==> src/rtl/wf_gather_tracker.sv <==
// ---------------------------------------------------------------------------
// wf_gather_tracker
//
// Tracks outstanding gathers per warp. A dispatch allocates a warp with an
// expected number of response beats; each returning beat bumps the warp's
// count held in an external 1W/1R count RAM through a two-stage
// read-modify-write. When the count reaches the expected value the warp ID is
// pushed into a 2-entry done queue for the writeback stage.
//
// Handshakes: every channel is valid/ready. A transfer happens in a cycle
// where both valid and ready are high. Ready never depends on the same
// channel's valid. A source may hold or drop valid freely while ready is low.
//
// Ports:
//   clock, reset           clock, asynchronous active-low reset
//   alloc_valid/ready      allocation channel; alloc_wid, alloc_num payload
//   rsp_valid/ready        response-beat channel; rsp_wid payload
//   done_valid/ready       completion channel; done_wid payload (queue head)
//   busy                   registered per-warp pending vector
//   err                    sticky protocol error
//   cnt_W0_*               count RAM write port
//   cnt_R0_en/addr         count RAM read request
//   cnt_R0_data            count RAM read data, the cycle after cnt_R0_en
// ---------------------------------------------------------------------------
module wf_gather_tracker #(
  parameter int NUM_WARP = 8,
  parameter int WID_W    = 3,
  parameter int CNT_W    = 4
) (
  input  logic                clock,
  input  logic                reset,
  input  logic                alloc_valid,
  output logic                alloc_ready,
  input  logic [WID_W-1:0]    alloc_wid,
  input  logic [CNT_W-1:0]    alloc_num,
  input  logic                rsp_valid,
  output logic                rsp_ready,
  input  logic [WID_W-1:0]    rsp_wid,
  output logic                done_valid,
  input  logic                done_ready,
  output logic [WID_W-1:0]    done_wid,
  output logic [NUM_WARP-1:0] busy,
  output logic                err,
  output logic                cnt_W0_en,
  output logic [WID_W-1:0]    cnt_W0_addr,
  output logic [CNT_W-1:0]    cnt_W0_data,
  output logic                cnt_R0_en,
  output logic [WID_W-1:0]    cnt_R0_addr,
  input  logic [CNT_W-1:0]    cnt_R0_data
);

  // Architectural state
  logic [NUM_WARP-1:0] pending;
  logic [CNT_W-1:0]    expected [NUM_WARP];
  logic                s1_valid;
  logic [WID_W-1:0]    s1_wid;
  logic [WID_W-1:0]    dq_mem [2];
  logic                dq_wr_ptr;
  logic                dq_rd_ptr;
  logic [1:0]          dq_cnt;
  logic                err_q;

  // Combinational helpers
  logic [CNT_W-1:0]    s1_new;
  logic                s1_done;
  logic                s1_wrap;
  logic [NUM_WARP-1:0] clr_vec;
  logic [NUM_WARP-1:0] set_vec;
  logic [NUM_WARP-1:0] pend_eff;
  logic                alloc_fire;
  logic                rsp_fire;
  logic                rsp_hit;
  logic                rsp_miss;
  logic                dq_push;
  logic                dq_pop;

  // Stage 1: the read data returned this cycle belongs to s1_wid.
  // A zero expected count marks a mis-allocated warp that must never retire,
  // even when its count wraps back to zero.
  always_comb begin
    s1_new  = cnt_R0_data + CNT_W'(1);
    s1_done = s1_valid && (s1_new == expected[s1_wid]) &&
              (expected[s1_wid] != '0);
    s1_wrap = s1_valid && (s1_new == '0);
    clr_vec = s1_done ? (NUM_WARP'(1) << s1_wid) : '0;
    // Stage 0 judges beats against the pending set after this cycle's retire.
    pend_eff = pending & ~clr_vec;
  end

  // Ready terms are forced low while reset is asserted so nothing upstream
  // sees a transfer during reset.
  always_comb begin
    alloc_ready = reset && !pending[alloc_wid] && !s1_valid;
    // Reserve a queue slot for the beat currently in stage 1 so the done
    // queue can never overflow.
    rsp_ready   = reset && (({1'b0, dq_cnt} + {2'b00, s1_valid}) < 3'd2);
    alloc_fire  = alloc_valid && alloc_ready;
    rsp_fire    = rsp_valid && rsp_ready;
    rsp_hit     = rsp_fire && pend_eff[rsp_wid];
    rsp_miss    = rsp_fire && !pend_eff[rsp_wid];
    set_vec     = alloc_fire ? (NUM_WARP'(1) << alloc_wid) : '0;
    dq_push     = s1_done;
    dq_pop      = done_valid && done_ready;
  end

  // Count RAM ports. Stage 1 and allocation never write in the same cycle
  // because allocation is held off while stage 1 is occupied.
  always_comb begin
    cnt_W0_en   = 1'b0;
    cnt_W0_addr = '0;
    cnt_W0_data = '0;
    if (s1_valid) begin
      cnt_W0_en   = reset;
      cnt_W0_addr = s1_wid;
      cnt_W0_data = s1_new;
    end else if (alloc_fire) begin
      cnt_W0_en   = 1'b1;
      cnt_W0_addr = alloc_wid;
      cnt_W0_data = '0;
    end
    cnt_R0_en   = rsp_hit;
    cnt_R0_addr = rsp_wid;
  end

  always_comb begin
    done_valid = (dq_cnt != 2'd0);
    done_wid   = dq_mem[dq_rd_ptr];
    busy       = pending;
    err        = err_q;
  end

  always_ff @(posedge clock or negedge reset) begin
    if (!reset) begin
      pending   <= '0;
      for (int i = 0; i < NUM_WARP; i++) expected[i] <= '0;
      s1_valid  <= 1'b0;
      s1_wid    <= '0;
      dq_mem[0] <= '0;
      dq_mem[1] <= '0;
      dq_wr_ptr <= 1'b0;
      dq_rd_ptr <= 1'b0;
      dq_cnt    <= 2'd0;
      err_q     <= 1'b0;
    end else begin
      pending  <= pend_eff | set_vec;
      if (alloc_fire) expected[alloc_wid] <= alloc_num;
      s1_valid <= rsp_hit;
      if (rsp_hit) s1_wid <= rsp_wid;
      if (dq_push) begin
        dq_mem[dq_wr_ptr] <= s1_wid;
        dq_wr_ptr         <= ~dq_wr_ptr;
      end
      if (dq_pop) dq_rd_ptr <= ~dq_rd_ptr;
      dq_cnt <= dq_cnt + {1'b0, dq_push} - {1'b0, dq_pop};
      if (rsp_miss || s1_wrap || (alloc_fire && (alloc_num == '0)))
        err_q <= 1'b1;
    end
  end

endmodule

==> config.mk <==
export PLATFORM = asap7
export DESIGN_NAME = wf_gather_tracker
export DESIGN_NICKNAME = d
export VERILOG_FILES = /design/src/rtl/wf_gather_tracker.sv
export SDC_FILE = /design/constraint.sdc
export NUM_CORES = 1
export LEC_CHECK = 0
export BUFFER_PORTS_ARGS = -buffer_cell BUFx2_ASAP7_75t_R
export CORE_ASPECT_RATIO = 0.8
export CORE_MARGIN = 1.2
export CORE_UTILIZATION = 55
export CORNER = BC
export CTS_CLUSTER_SIZE = 25
export DETAILED_ROUTE_END_ITERATION = 8
export GPL_TIMING_DRIVEN = 0
export PLACE_DENSITY = 0.77
export SLEW_MARGIN = 0
export SYNTH_ARGS = -nofsm -noshare
export SYNTH_HDL_FRONTEND = slang
export SYNTH_SLANG_ARGS = --single-unit
export TNS_END_PERCENT = 30
==> constraint.sdc <==
# times in ps, capacitances in fF
create_clock -name clock -period 590 [get_ports clock]
set_input_delay 118 -clock clock [delete_from_list [all_inputs] [get_ports clock]]
set_output_delay 118 -clock clock [all_outputs]
set_load 1 [all_outputs]
======== Word-level counts from Yosys, hierarchy flattened ========
Cells that the tools add are included.
storage, ports and cells
  bits in registers ....................... 55
  input port bits ......................... 19
  output and inout port bits .............. 27
  logic and storage cells ................. 88
operators by class
  add/subtract/negate cells ............... 4
  order comparisons ....................... 9
  eq/ne operators ......................... 1
  shifts and indexed selects .............. 2
  mux-type cells .......................... 23
  bitwise gates (word level) .............. 9
  reduce and logical (&&, ||, !) cells .... 23
operators by type and width
  kind                   count
  $bwmux W32             1
  $mux W3                6
  $mux W4                4
  $mux W8                2
  $shl A1 B3 Y8 const A  2
  $logic_and A1 B1 Y1    14
  $bmux W4 S3            1
  $demux W4 S3           1
  $and A8 B8 Y8          1
  $ge A4 B4 Y1 const B   2
  $logic_not A4 Y1       2
  $lt A3 B4 Y1 const B   2
  $not A3 Y4             2
  $not A8 Y8             1
  $or A8 B8 Y8           1
  $bmux W1 S3            2
  $bwmux W6              1
  $add A4 B1 Y4 const B  1
  $eq A4 B4 Y1           1
  $ge A2 B2 Y1 const B   2
  $lt A4 B1 Y1 const B   1
  $mux W1                4
  $not A1 Y2             2
  $reduce_bool A4 Y1     1
  other kinds (10)       14

======== Longest topological paths before layout ========
Gate-level depths: netlist of the first run.
  word-level depth ........................ 16
  depth in mapped cells ................... 14
  mapped depth without buffers ............ 11

======== Worst setup path after synthesis of the first run ========
No wires, ideal clock.
  kind .................................... input to output
  from .................................... input cnt_R0_data[2]
  to ...................................... output cnt_R0_en
  arrival time ............................ 316.5 ps
  setup slack ............................. 155.5 ps
  stages on the path ...................... 8
  buffers on the path ..................... 1
  cell sequence ........................... AND3x1 -> XNOR2x2 -> XOR2x2 -> OR4x1 -> BUFx3 -> OR5x1 -> AO33x2 -> OA31x2
between the ends
  word-level cells in the longest chain between the ends .. 10
ends and longest elaborated chain
  item                               line  text
  from (decl)                        49    input logic [CNT_W-1:0] cnt_R0_data
  $add A4 B1 Y4                      81    s1_new = cnt_R0_data + CNT_W'(1);
  $eq A4 B4 Y1                       82    s1_done = s1_valid && (s1_new == expected[s1_wid]) &&
  $logic_and A1 B1 Y1 (2 in series)  82
  $mux W8                            85    clr_vec = s1_done ? (NUM_WARP'(1) << s1_wid) : '0;
  $not A8 Y8                         87    pend_eff = pending & ~clr_vec;
  $and A8 B8 Y8                      87
  $bmux W1 S3                        99    rsp_hit = rsp_fire && pend_eff[rsp_wid];
  $mux W1 (implied by the code)      99
  $logic_and A1 B1 Y1                99
  to (decl)                          47    output logic cnt_R0_en,
Every way passes these cells. The select of a mux whose other input is x is not followed.

======== Final worst setup path of the first run ========
  from .................................... register s1_wid[1]
  to ...................................... output cnt_R0_en
between the ends
  word-level cells in the longest chain between the ends .. 13
ends and longest elaborated chain
  item                                         line    text
  from (decl)                                  56      logic [WID_W-1:0] s1_wid;
  from (signal assigned)                       148     if (rsp_hit) s1_wid <= rsp_wid;
  $not A3 Y4 (implied by the code)             82, 83
  $bmux W4 S3                                  82, 83
  $mux W4 (implied by the code) (2 in series)  82, 83
  $eq A4 B4 Y1                                 82
  $logic_and A1 B1 Y1 (2 in series)            82
  $mux W8 *                                    85
  $not A8 Y8 *                                 87
  $and A8 B8 Y8 *                              87
  $bmux W1 S3 *                                99
  $mux W1 (implied by the code) *              99
  $logic_and A1 B1 Y1 *                        99
Mark *: on every way between the ends. The rest lies on a longest branch, timed or not. The select of a mux whose other input is x is not followed.

==> metrics.yaml, run 1 <==
sta:
  min_period_ps: 505
  relSlewSlack_pct: 37.5
  grt_setup_unrepaired: "no"
  skew_ps: 5.72
  fmax_mhz: 1980
  fin_crit_sh_pct: 85.5
  hold_viol: 0
  slew_violations: 0
  setup_viol: 0
  fin_tns_setup_ps: 0
  max_slew.worst_pin.slew_ps: 200
synth:
  yosysTopAreaCellShare_pct: 41.9
  yosys_warnings: 1
  synthFlopType: "DFFASRHQNx1"
  synthTopCellsByArea: "DFFASRHQNx1 42%, NAND2x1 11%, OA21x2 8.6%"
  syn_inst: 363
  ys_seq_area_share_pct: 41.9
  ys_ff_latch: 55
  synth_area_leader_cell: "DFFASRHQNx1"
  synthArstFlopShare_pct: 100
  netlist_area_um2: 49.8
  yosysUniqueCellTypes: 32
  synth.avg_cell_area_um2: 0.137
clocking:
  cts_buffers: 5
  ctsLongestPathBuffers: 2
  path_clk_slew_ps: 36
  cts_sinks: 55
  cts_tree: "built"
  postCtsSetupBuffers: 0
  cts-root-buf: "BUFx2"
  ctsHoldBuffers: 0
  ctsResizeCount: 0
  htreeDepth: 2
  clk_latency_ps: 45
die:
  ios: 46
  die_area_um2: 142
  die_width_um: 13.0
  row_count: 30
  initial_core_util_pct: 58.0
  die-height_um: 10.9
  core_area_um2: 85.7
worst_setup_path:
  cp.required_ps: 472
  rr_startpoint: "s1_wid[1]$_DFFE_PN0P_"
  critPathArrivalTime_ps: 387
  endpoint_kind: "output port"
  critPathKind: "reg -> out"
  cp_cell_sequence: "BUFx6f > BUFx12f > AND2x4 > AO21x1 > OA211x2 > AO21x1 > XOR2x2 > OR4x1 > BUFx3 > OR5x1 > AO33x2 > OA31x2 > BUFx2"
  cp_top_family: "compound AO/OA/AOI/OAI gates"
  cp_common_cell: "AO21x1"
  crit_slowest_cell: "DFFASRHQNx1"
  startpoint_type: "flop"
  crit_path_start: "s1_wid[1]$_DFFE_PN0P_"
  crit_path_max_incr_delay_ps: 52
  path_max_fanout: 10
  cp_num_buf_inv: 4
power_and_ir_drop:
  p_sw_w: 0.000166
  swShare_pct: 35.2
  powerDensity_mw_per_mm2: 8210
  ir_drop_uv: 4000
  clkPwrFrac_pct: 14.7
  intPower_w: 0.000305
  p_comb_share_pct: 43.5
  seqPwrFrac_pct: 41.9
  p_leak_nw: 33.4
finish:
  fin_util_pct: 66.8
  drive_gt1_share_pct: 38.7
  seqCellArea_um2: 20.8
  final_area_um2: 57.3
  antenna_cells: 0
  nets: 480
  fillers: 468
  multi_input_area_um2: 24.9
  layout_commonest_cell: "BUFx2"
  most-common-layout-cells: "72 x BUFx2, 60 x NAND2x1, 55 x DFFASRHQNx1, 55 x TIEHIx1, 42 x OA21x2"
  area_delta_synth_final_pct: 15.1
detailed_routing:
  vias_per_cell: 6.93
  m2_length_um: 377
  route.vias.total: 3615
  drcViolationCount: 0
  dr.pass1.iters: 4
  m3_wirelength_um: 476
  wire_per_inst_um: 1.96
  wirelength_um: 1020
  drtIter0Drc: 72
  ant_nets: 0
  wl_m4_um: 137
global_route:
  overflow: 0
  grt_pass1_wl_um: 1640
  track_usage_pct: 8.96
  grt_max_degree: 59
  grt_pass1_vias: 3283
placement:
  io_buffers: 37
  post_dp_cell_area_um2: 56.6
  post-dp-hpwl_um: 765
  gp_congestion: 0.590
worst_hold_path:
  hold_class: "reg -> reg"
  hp-start: "busy[6]$_DFF_PN0_"
job:
  drv_cap: 0
run_status:
  status: "completed"
## power groups by stage
| stage | sequential, W | clock, W | combinational (W) |
|---|---|---|---|
| after floorplan | 0.000197 | 0 | 0.000169 |
| after global placement | 0.000201 | 0 | 0.000202 |
| after detailed placement | 0.000201 | 0 | 0.000203 |
| after CTS | 0.000197 | 0.0000696 | 0.000204 |
| after global routing | 0.000199 | 0.0000724 | 0.000214 |
| final | 0.000197 | 0.0000690 | 0.000205 |
## area by class of cell
type | instances | share of cell area (%)
sequential | 55 | 36.4
multi-input combinational | 245 | 43.4
tie | 55 | 4.20
buffer | 33 | 4.71
timing repair buffer | 37 | 4.71
tap | 60 | 3.05
inverter | 29 | 2.24
clock buffer | 7 | 1.07
clock inverter | 1 | 0.178
## state kept, by name (all words and copies together) (netlist names)
register / flops
expected: 32
dq_mem: 6
s1_wid: 3
err: 1
s1_valid: 1
dq_wr_ptr: 1
busy: 8
dq_rd_ptr: 1
dq_cnt: 2
## routing by layer
layer	GRT usage, %	vias to the layer above	share of wire [%]
M7	0	-	0
M6	0	0	0
M5	2.27	0	3.1
M4	2.28	37	13
M3	16.8	268	46
M2	22.6	1965	37
M1	-	1345	-
## per-stage QoR
stage	worst slack [ps]	cells	power (W)	hold slack, ps
6_report	85.4	522	0.000471	38.7
5_1_grt	74.1	522	0.000485	39.8
2_1_floorplan	156	417	0.000366	37.1
3_5_place_dp	113	514	0.000405	38.9
3_3_place_gp	114	514	0.000403	38.3
4_1_cts	88.9	522	0.000471	38.8
## path summary, 6_finish.rpt
kind,cells after the start,slack (ps),to
max,13,85,cnt_R0_en
max reg2reg,14,224,s1_wid[2]$_DFFE_PN0P_
min reg2reg,1,39,busy[6]$_DFF_PN0_
min in group asynchronous,1,100,dq_mem[4]$_DFFE_PN0P_
min,1,39,busy[6]$_DFF_PN0_
max in group asynchronous,1,442,expected[23]$_DFFE_PN0P_
## synthesized netlist by cell type, types with 2 or more instances
library cell / n
OR4x1: 5
AND3x1: 8
AO32x1: 4
AO21x1: 16
OA31x2: 5
OR5x1: 2
AND2x2: 22
XNOR2x2: 7
NOR2x1: 13
OR3x1: 21
XOR2x2: 4
AO22x1: 3
DFFASRHQNx1: 55
NAND2x1: 60
INVx1: 28
OA21x2: 42
AO21x2: 2
AND4x1: 4
OA211x2: 11
OAI21x1: 7
OR2x2: 4
BUFx2: 29
BUFx3: 2
## kinds of logic (layout without fill, tap and decap cells)
group           count (synthesis)  after routing  synth area share [%]
xor+xnor                       11             11                  3.55
simple gates                  141            141                  25.4
compound gates                 93             93                  21.0
other cells                     1             55                0.0879
flops                          55             55                  41.9
buf+inv                        62            107                  8.00
No activity file was read; power rests on OpenSTA's default activity.
==> run 2, diff against run 1 <==
- CORE_MARGIN: 1.2 -> not set
==> run 2 against run 1 <==
Effect of this change:
- global-route usage grew 0.60 points
- critical path depth is the same
- total power shrank 1.2%
- wire length shrank 0.98%
- critical endpoint unchanged
- final area is essentially flat
- hold slack gained 0.29 ps
- die area shrank 6.6%
- via count shrank 0.55%
- core utilization shrank 2.2 points
- register-to-register slack is essentially flat
- sequential share of layout area is essentially flat
- largest power group unchanged
==> metrics.yaml, run 2 (synthesis results as in run 1) <==
detailed_routing:
  wire_per_inst_um: 1.94  # -1.4%
  dr.pass1.iters: 4  # unchanged
  drcViolationCount: 0  # unchanged
  wirelength_um: 1010  # -0.98%
  route.vias.total: 3595  # -0.55%
  drtIter0Drc: 123  # +71%
  vias_per_cell: 6.86  # -0.93%
  ant_nets: 0  # unchanged
sta:
  hold_viol: 0  # unchanged
  slew_violations: 0  # unchanged
  min_period_ps: 506  # +1.55 ps
  relSlewSlack_pct: 34.6  # -2.9 points
  fin_crit_sh_pct: 85.8  # +0.26 points
  max_slew.worst_pin.slew_ps: 209  # +9.21 ps
  fin_tns_setup_ps: 0  # unchanged
  grt_setup_unrepaired: "no"
  fmax_mhz: 1980  # -0.31%
  skew_ps: 6.46  # +0.738 ps
  setup_slack_ps: 83.8  # -1.55 ps
  setup_viol: 0  # unchanged
die:
  initial_core_util_pct: 56.2  # -1.9 points
  ios: 46  # unchanged
  row_count: 31  # +3.3%
  die_width_um: 12.6  # -3.1%
  die_area_um2: 133  # -6.6%
  core_area_um2: 88.6  # +3.3%
  die-height_um: 10.5  # -3.7%
finish:
  drive_gt1_share_pct: 38.7  # unchanged
  largest_register: "expected"
  most-common-layout-cells: "71 x BUFx2, 60 x NAND2x1, 55 x DFFASRHQNx1, 55 x TIEHIx1, 42 x OA21x2"
  largest_reg_flops: 32  # unchanged
  layout_commonest_cell: "BUFx2"
  area_delta_synth_final_pct: 15.1  # about the same
  nets: 480  # unchanged
  antenna_cells: 0  # unchanged
worst_setup_path:
  startpoint_type: "flop"
  critPathArrivalTime_ps: 388  # +2 ps
  crit_slowest_cell: "DFFASRHQNx1"
  endpoint_kind: "output port"
  crit_path_max_incr_delay_ps: 53  # about the same
  path_max_fanout: 10  # unchanged
  cp_num_buf_inv: 4  # unchanged
  cp.required_ps: 472  # about the same
  cp_common_cell: "AO21x1"
  cp_top_family: "compound AO/OA/AOI/OAI gates"
  critPathKind: "reg -> out"
  cp_cell_sequence: "BUFx6f > BUFx12f > AND2x4 > AO21x1 > OA211x2 > AO21x1 > XOR2x2 > OR4x1 > BUFx3 > OR5x1 > AO33x2 > OA31x2 > BUFx2"
power_and_ir_drop:
  seqPwrFrac_pct: 42.4  # +0.5 points
  ir_drop_uv: 3850  # -3.7%
  clkPwrFrac_pct: 13.9  # -0.8 points
  p_comb_share_pct: 43.7  # +0.2 points
  p_sw_w: 0.000167  # +0.80%
  powerDensity_mw_per_mm2: 8120  # -1.2%
  p_leak_nw: 33.4  # -0.20%
  swShare_pct: 35.9  # +0.71 points
  intPower_w: 0.000298  # -2.3%
placement:
  io_buffers: 37  # unchanged
  gp_congestion: 0.596  # +1.1%
  post-dp-hpwl_um: 745  # -2.7%
  place_ws_ps: 106  # -6.58 ps
global_route:
  grt_pass1_wl_um: 1660  # +0.79%
  grt_pass1_vias: 3362  # +2.4%
  overflow: 0  # unchanged
  track_usage_pct: 9.56  # +0.60 points
  grt_max_degree: 59  # unchanged
clocking:
  ctsLongestPathBuffers: 2  # unchanged
  postCtsSetupBuffers: 0  # unchanged
  cts-root-buf: "BUFx2"
  path_clk_slew_ps: 39  # +3 ps
  clk_latency_ps: 45  # about the same
  ctsResizeCount: 0  # unchanged
  cts_sinks: 55  # unchanged
  cts_tree: "built"
  cts_buffers: 5  # unchanged
  ctsHoldBuffers: 0  # unchanged
  htreeDepth: 2  # unchanged
worst_hold_path:
  hold_class: "reg -> reg"
job:
  drv_cap: 0  # unchanged
run_status:
  status: "completed"
run 2: changes by cell type in the layout (fill, tap and decap cells not counted), sizes merged:
| cell | previous run | this run |
|---|---|---|
| BUF | 77 | 75 |
| INV | 30 | 32 |
run 2: area by class of cell:
type                            instances  area (um^2)
Tie cell                               55         2.41
Timing Repair Buffer                   37         2.70
Fill cell                             503         31.3
Tap cell                               62         1.81
Buffer                                 33         2.70
Clock buffer                            5        0.365
Multi-Input combinational cell        245         24.9
Clock inverter                          3        0.277
Sequential cell                        55         20.8
Inverter                               29         1.28
run 2: power groups by stage:
stage                     Sequential [W]  Clock [W]  Combinational [W]
after global routing            0.000199  0.0000685           0.000212
after floorplan                 0.000197          0           0.000169
after CTS                       0.000197  0.0000653           0.000203
after detailed placement        0.000201          0           0.000202
final                           0.000197  0.0000648           0.000203
after global placement          0.000201          0           0.000200
run 2: stage by stage:
step	power, W	instances	instance area, um^2	hold WS, ps	util [%]
after global routing	0.000479	524	57.3	39.8	64.6
after CTS	0.000465	524	57.3	38.7	64.6
after detailed placement	0.000403	516	56.6	38.7	63.9
after global placement	0.000401	516	56.6	38.5	63.9
after floorplan	0.000366	417	52.1	37.1	-
final	0.000465	524	57.3	39.0	64.6
run 2: routing by layer:
metal / GRT usage, % / up-vias / wire length, um
M6: 0 / 0 / 0
M4: 2.02 / 35 / 113
M3: 19.5 / 263 / 499
M7: 0 / - / 0
M1: - / 1345 / -
M5: 1.57 / 0 / 23
M2: 23.4 / 1952 / 378
run 2: worst register-to-register path, stage delays in order, from the launching register on:
cell         delay, ps
DFFASRHQNx1         53
BUFx6f              21
BUFx12f             18
AND2x4              16
AO21x1              16
OA211x2             23
AO21x1              18
XOR2x2              20
OR4x1               26
BUFx3               19
OR5x1               36
AO33x2              36
OA31x2              24
INVx2               10
AO32x1              19
run 2: worst paths after layout:
path	startpoint	to	slack (ps)	depth (start not counted)
max reg2reg	s1_wid[1]$_DFFE_PN0P_	s1_wid[2]$_DFFE_PN0P_	224	14
max in group asynchronous	reset	expected[23]$_DFFE_PN0P_	442	1
max	s1_wid[1]$_DFFE_PN0P_	cnt_R0_en	84	13
min	busy[6]$_DFF_PN0_	busy[6]$_DFF_PN0_	39	1
min in group asynchronous	reset	busy[4]$_DFF_PN0_	96	1
min reg2reg	busy[6]$_DFF_PN0_	busy[6]$_DFF_PN0_	39	1
==> run 3, diff against run 2 <==
- ABC_AREA: not set -> 1
==> run 3 against run 2 <==
Effect of this change:
- clock skew down 2.8 ps
- final area up 15%
- synthesized area up 17%
- wire length up 18%
- global-route usage rose by 0.67 points
- critical path depth rose by 3
- total power increased by 65%
- highest routed layer unchanged
- combinational power increased by 120%
- sequential power grew 25%
- setup slack improved by 0.63 ps
- sequential share of layout area is 4.9 points lower
- critical endpoint unchanged
==> metrics.yaml, run 3 <==
sta:
  skew_ps: 3.66  # -2.80 ps
  min_period_ps: 506  # -0.631 ps
  fin_tns_setup_ps: 0  # unchanged
  max_slew.worst_pin.slew_ps: 204  # -5.70 ps
  fin_crit_sh_pct: 85.7  # -0.11 points
  grt_setup_unrepaired: "no"
  relSlewSlack_pct: 36.4  # +1.8 points
  slew_violations: 0  # unchanged
  setup_viol: 0  # unchanged
  fmax_mhz: 1980  # +0.13%
  hold_viol: 0  # unchanged
synth:
  synthSimpleGateAreaFrac_pct: 28.4  # +3.0 points
  synthTopCellsByArea: "DFFASRHQNx1 36%, NOR2x1 13%, AO21x1 7.8%"
  ys_seq_area_share_pct: 35.8  # -6.1 points
  synth_fa_ha_area_share_pct: 0  # unchanged
  yosys_warnings: 1  # unchanged
  yosysTopAreaCellShare_pct: 35.8  # -6.1 points
  synth_comb_area_leader: "simple AND/OR/NAND/NOR gates"
  synthXorXnorAreaFrac_pct: 2.48  # -1.1 points
  synth_compound_area_share_pct: 23.8  # +2.7 points
  yosysUniqueCellTypes: 31  # -3.1%
  synth_area_leader_cell: "DFFASRHQNx1"
  syn_inst: 459  # +26%
  netlist_area_um2: 58.3  # +17%
  synthArstFlopShare_pct: 100  # unchanged
  synth_most_common_cell: "NOR2x1"
  synthFlopType: "DFFASRHQNx1"
  synth_common_cells: "84 x NOR2x1, 68 x INVx1, 55 x DFFASRHQNx1"
  ys_ff_latch: 55  # unchanged
  synth.avg_cell_area_um2: 0.127  # -7.3%
clocking:
  path_clk_slew_ps: 22  # -17 ps
  ctsHoldBuffers: 0  # unchanged
  ctsResizeCount: 0  # unchanged
  cts_buffers: 5  # unchanged
  cts_tree: "built"
  clk_latency_ps: 46  # about the same
  ctsLongestPathBuffers: 2  # unchanged
  htreeDepth: 2  # unchanged
  postCtsSetupBuffers: 0  # unchanged
  cts-root-buf: "BUFx4"
  cts_sinks: 55  # unchanged
global_route:
  track_usage_pct: 10.2  # +0.67 points
  overflow: 0  # unchanged
  grt_pass1_wl_um: 1950  # +18%
  grt_pass1_vias: 3969  # +18%
  grt_max_degree: 59  # unchanged
finish:
  largest_reg_flops: 32  # unchanged
  antenna_cells: 0  # unchanged
  area_delta_synth_final_pct: 13.4
  multi_input_area_um2: 31.9  # +28%
  layoutNonFillerInstCount: 625  # +19%
  final_area_um2: 66.1  # +15%
  most-common-layout-cells: "84 x NOR2x1, 68 x INVx1, 55 x DFFASRHQNx1, 55 x TIEHIx1, 52 x AO21x1"
  fin_util_pct: 64.8  # +0.18 points
  nets: 578  # +20%
  fillers: 601  # +19%
  seqCellArea_um2: 20.8  # unchanged
  layout_commonest_cell: "NOR2x1"
  largest_register: "expected"
  drive_gt1_share_pct: 19.1  # -20 points
detailed_routing:
  vias_per_cell: 6.78  # -1.1%
  drcViolationCount: 0  # unchanged
  ant_nets: 0  # unchanged
  route.vias.total: 4239  # +18%
  drtIter0Drc: 48  # -61%
  dr.pass1.iters: 3  # -1
  wirelength_um: 1200  # +18%
  wire_per_inst_um: 1.92  # -1.0%
die:
  die-height_um: 11.2  # +6.7%
  ios: 46  # unchanged
  die_area_um2: 151  # +14%
  core_area_um2: 102  # +15%
  row_count: 33  # +6.5%
  initial_core_util_pct: 57.2  # +1.0 points
  die_width_um: 13.5  # +6.9%
worst_setup_path:
  cp_cell_sequence: "BUFx2 > NAND2x1 > NOR2x1 > XOR2x2 > INVx1 > AOI21x1 > NOR2x1 > NOR2x1 > NAND2x2 > NOR2x2 > AOI21x1 > OAI21x1 > NOR2x1 > OAI21x1 > AOI21x1 > BUFx2"
  startpoint_type: "input pin"
  crit_slowest_cell: "NAND2x2"
  cp.required_ps: 472  # about the same
  critPathArrivalTime_ps: 388  # about the same
  cp_common_cell: "NOR2x1"
  endpoint_kind: "output port"
  critPathKind: "in -> out"
  crit_path_max_incr_delay_ps: 27  # -26 ps
  path_max_fanout: 9  # -1
power_and_ir_drop:
  powerDensity_mw_per_mm2: 11600  # +43%
  swShare_pct: 46.0  # +10 points
  p_total_w: 0.000769  # +65%
  p_leak_nw: 34.1  # +2.0%
  seqPwrFrac_pct: 32.1  # -10 points
  ir_drop_uv: 2280  # -41%
  p_comb_share_pct: 59.1  # +15 points
  clkPwrFrac_pct: 8.8  # -5.1 points
  p_sw_w: 0.000354  # +110%
  intPower_w: 0.000415  # +39%
placement:
  post_dp_cell_area_um2: 65.4  # +16%
  io_buffers: 39  # +5.4%
  place_inst: 618  # +20%
  gp_congestion: 0.600  # +0.55%
  post-dp-hpwl_um: 926  # +24%
run_status:
  status: "completed"
job:
  drv_cap: 0  # unchanged
worst_hold_path:
  hold_class: "reg -> reg"
-- run 3: cell count changes in the layout (fill, tap and decap cells not counted), sizes merged, moves of 7 or more --
cell,delta
OA211,-10
BUF,-8
OAI21,+30
NAND2,-29
AO21,+34
AOI21,+32
OR3,-20
OA21,-40
INV,+40
NAND3,+10
NOR3,+7
NOR2,+74
-- run 3: area by class of cell --
| class | count | share of cell area [%] |
|---|---|---|
| multi-input cells | 310 | 48.2 |
| flip-flops and latches | 55 | 31.5 |
| inverters | 70 | 4.81 |
| repair buffers | 39 | 4.30 |
| tie cells | 55 | 3.64 |
| plain buffers | 23 | 3.62 |
| well taps | 66 | 2.91 |
| clock buffers | 5 | 0.772 |
| clock inverters | 2 | 0.243 |
-- run 3: power by group through the flow --
stage                      Clock, W  Combinational (W)  Sequential, W
after CTS                 0.0000683           0.000454       0.000247
final                     0.0000677           0.000455       0.000247
after detailed placement          0           0.000453       0.000251
after floorplan                   0           0.000394       0.000245
after global placement            0           0.000448       0.000250
after global routing      0.0000723           0.000474       0.000250
-- run 3: worst paths after layout --
check                                       from                 endpoint  slack, ps  depth (start not counted)
setup reg to reg           s1_wid[2]$_DFFE_PN0P_    s1_wid[1]$_DFFE_PN0P_        260                         14
hold / removal                 busy[1]$_DFF_PN0_        busy[1]$_DFF_PN0_         43                          1
hold reg to reg                busy[1]$_DFF_PN0_        busy[1]$_DFF_PN0_         43                          1
max in group asynchronous                  reset  expected[3]$_DFFE_PN0P_        443                          1
min in group asynchronous                  reset        busy[3]$_DFF_PN0_         99                          1
setup / recovery                  cnt_R0_data[0]                cnt_R0_en         84                         16
-- run 3: logic make-up after synthesis --
| kind of cell | after synthesis |
|---|---|
| simple gates | 170 |
| buf+inv | 93 |
| other cells | 1 |
| compound gates | 131 |
| xor+xnor | 9 |
| flops | 55 |
-- run 3: critical path, delay by kind of cell --
kind | cells | cell delay, ps
xor+xnor | 1 | 27
simple gates | 7 | 119
buf+inv | 3 | 47
compound gates | 5 | 68
-- run 3: per-stage QoR --
stage,hold WS (ps),setup WS (ps)
floorplan,41.4,160
global placement,43.1,90.7
detailed placement,43.2,87.4
CTS,43.4,87.2
global route,44.8,73.6
finish,43.3,84.4
-- run 3: per-layer routing --
metal	global-route usage (%)	vias to the layer above	wire length, um
M1	-	1599	-
M7	0	-	0
M2	25.5	2321	470
M3	20.2	284	575
M4	2.25	35	123
M6	0	0	0
M5	1.97	0	27
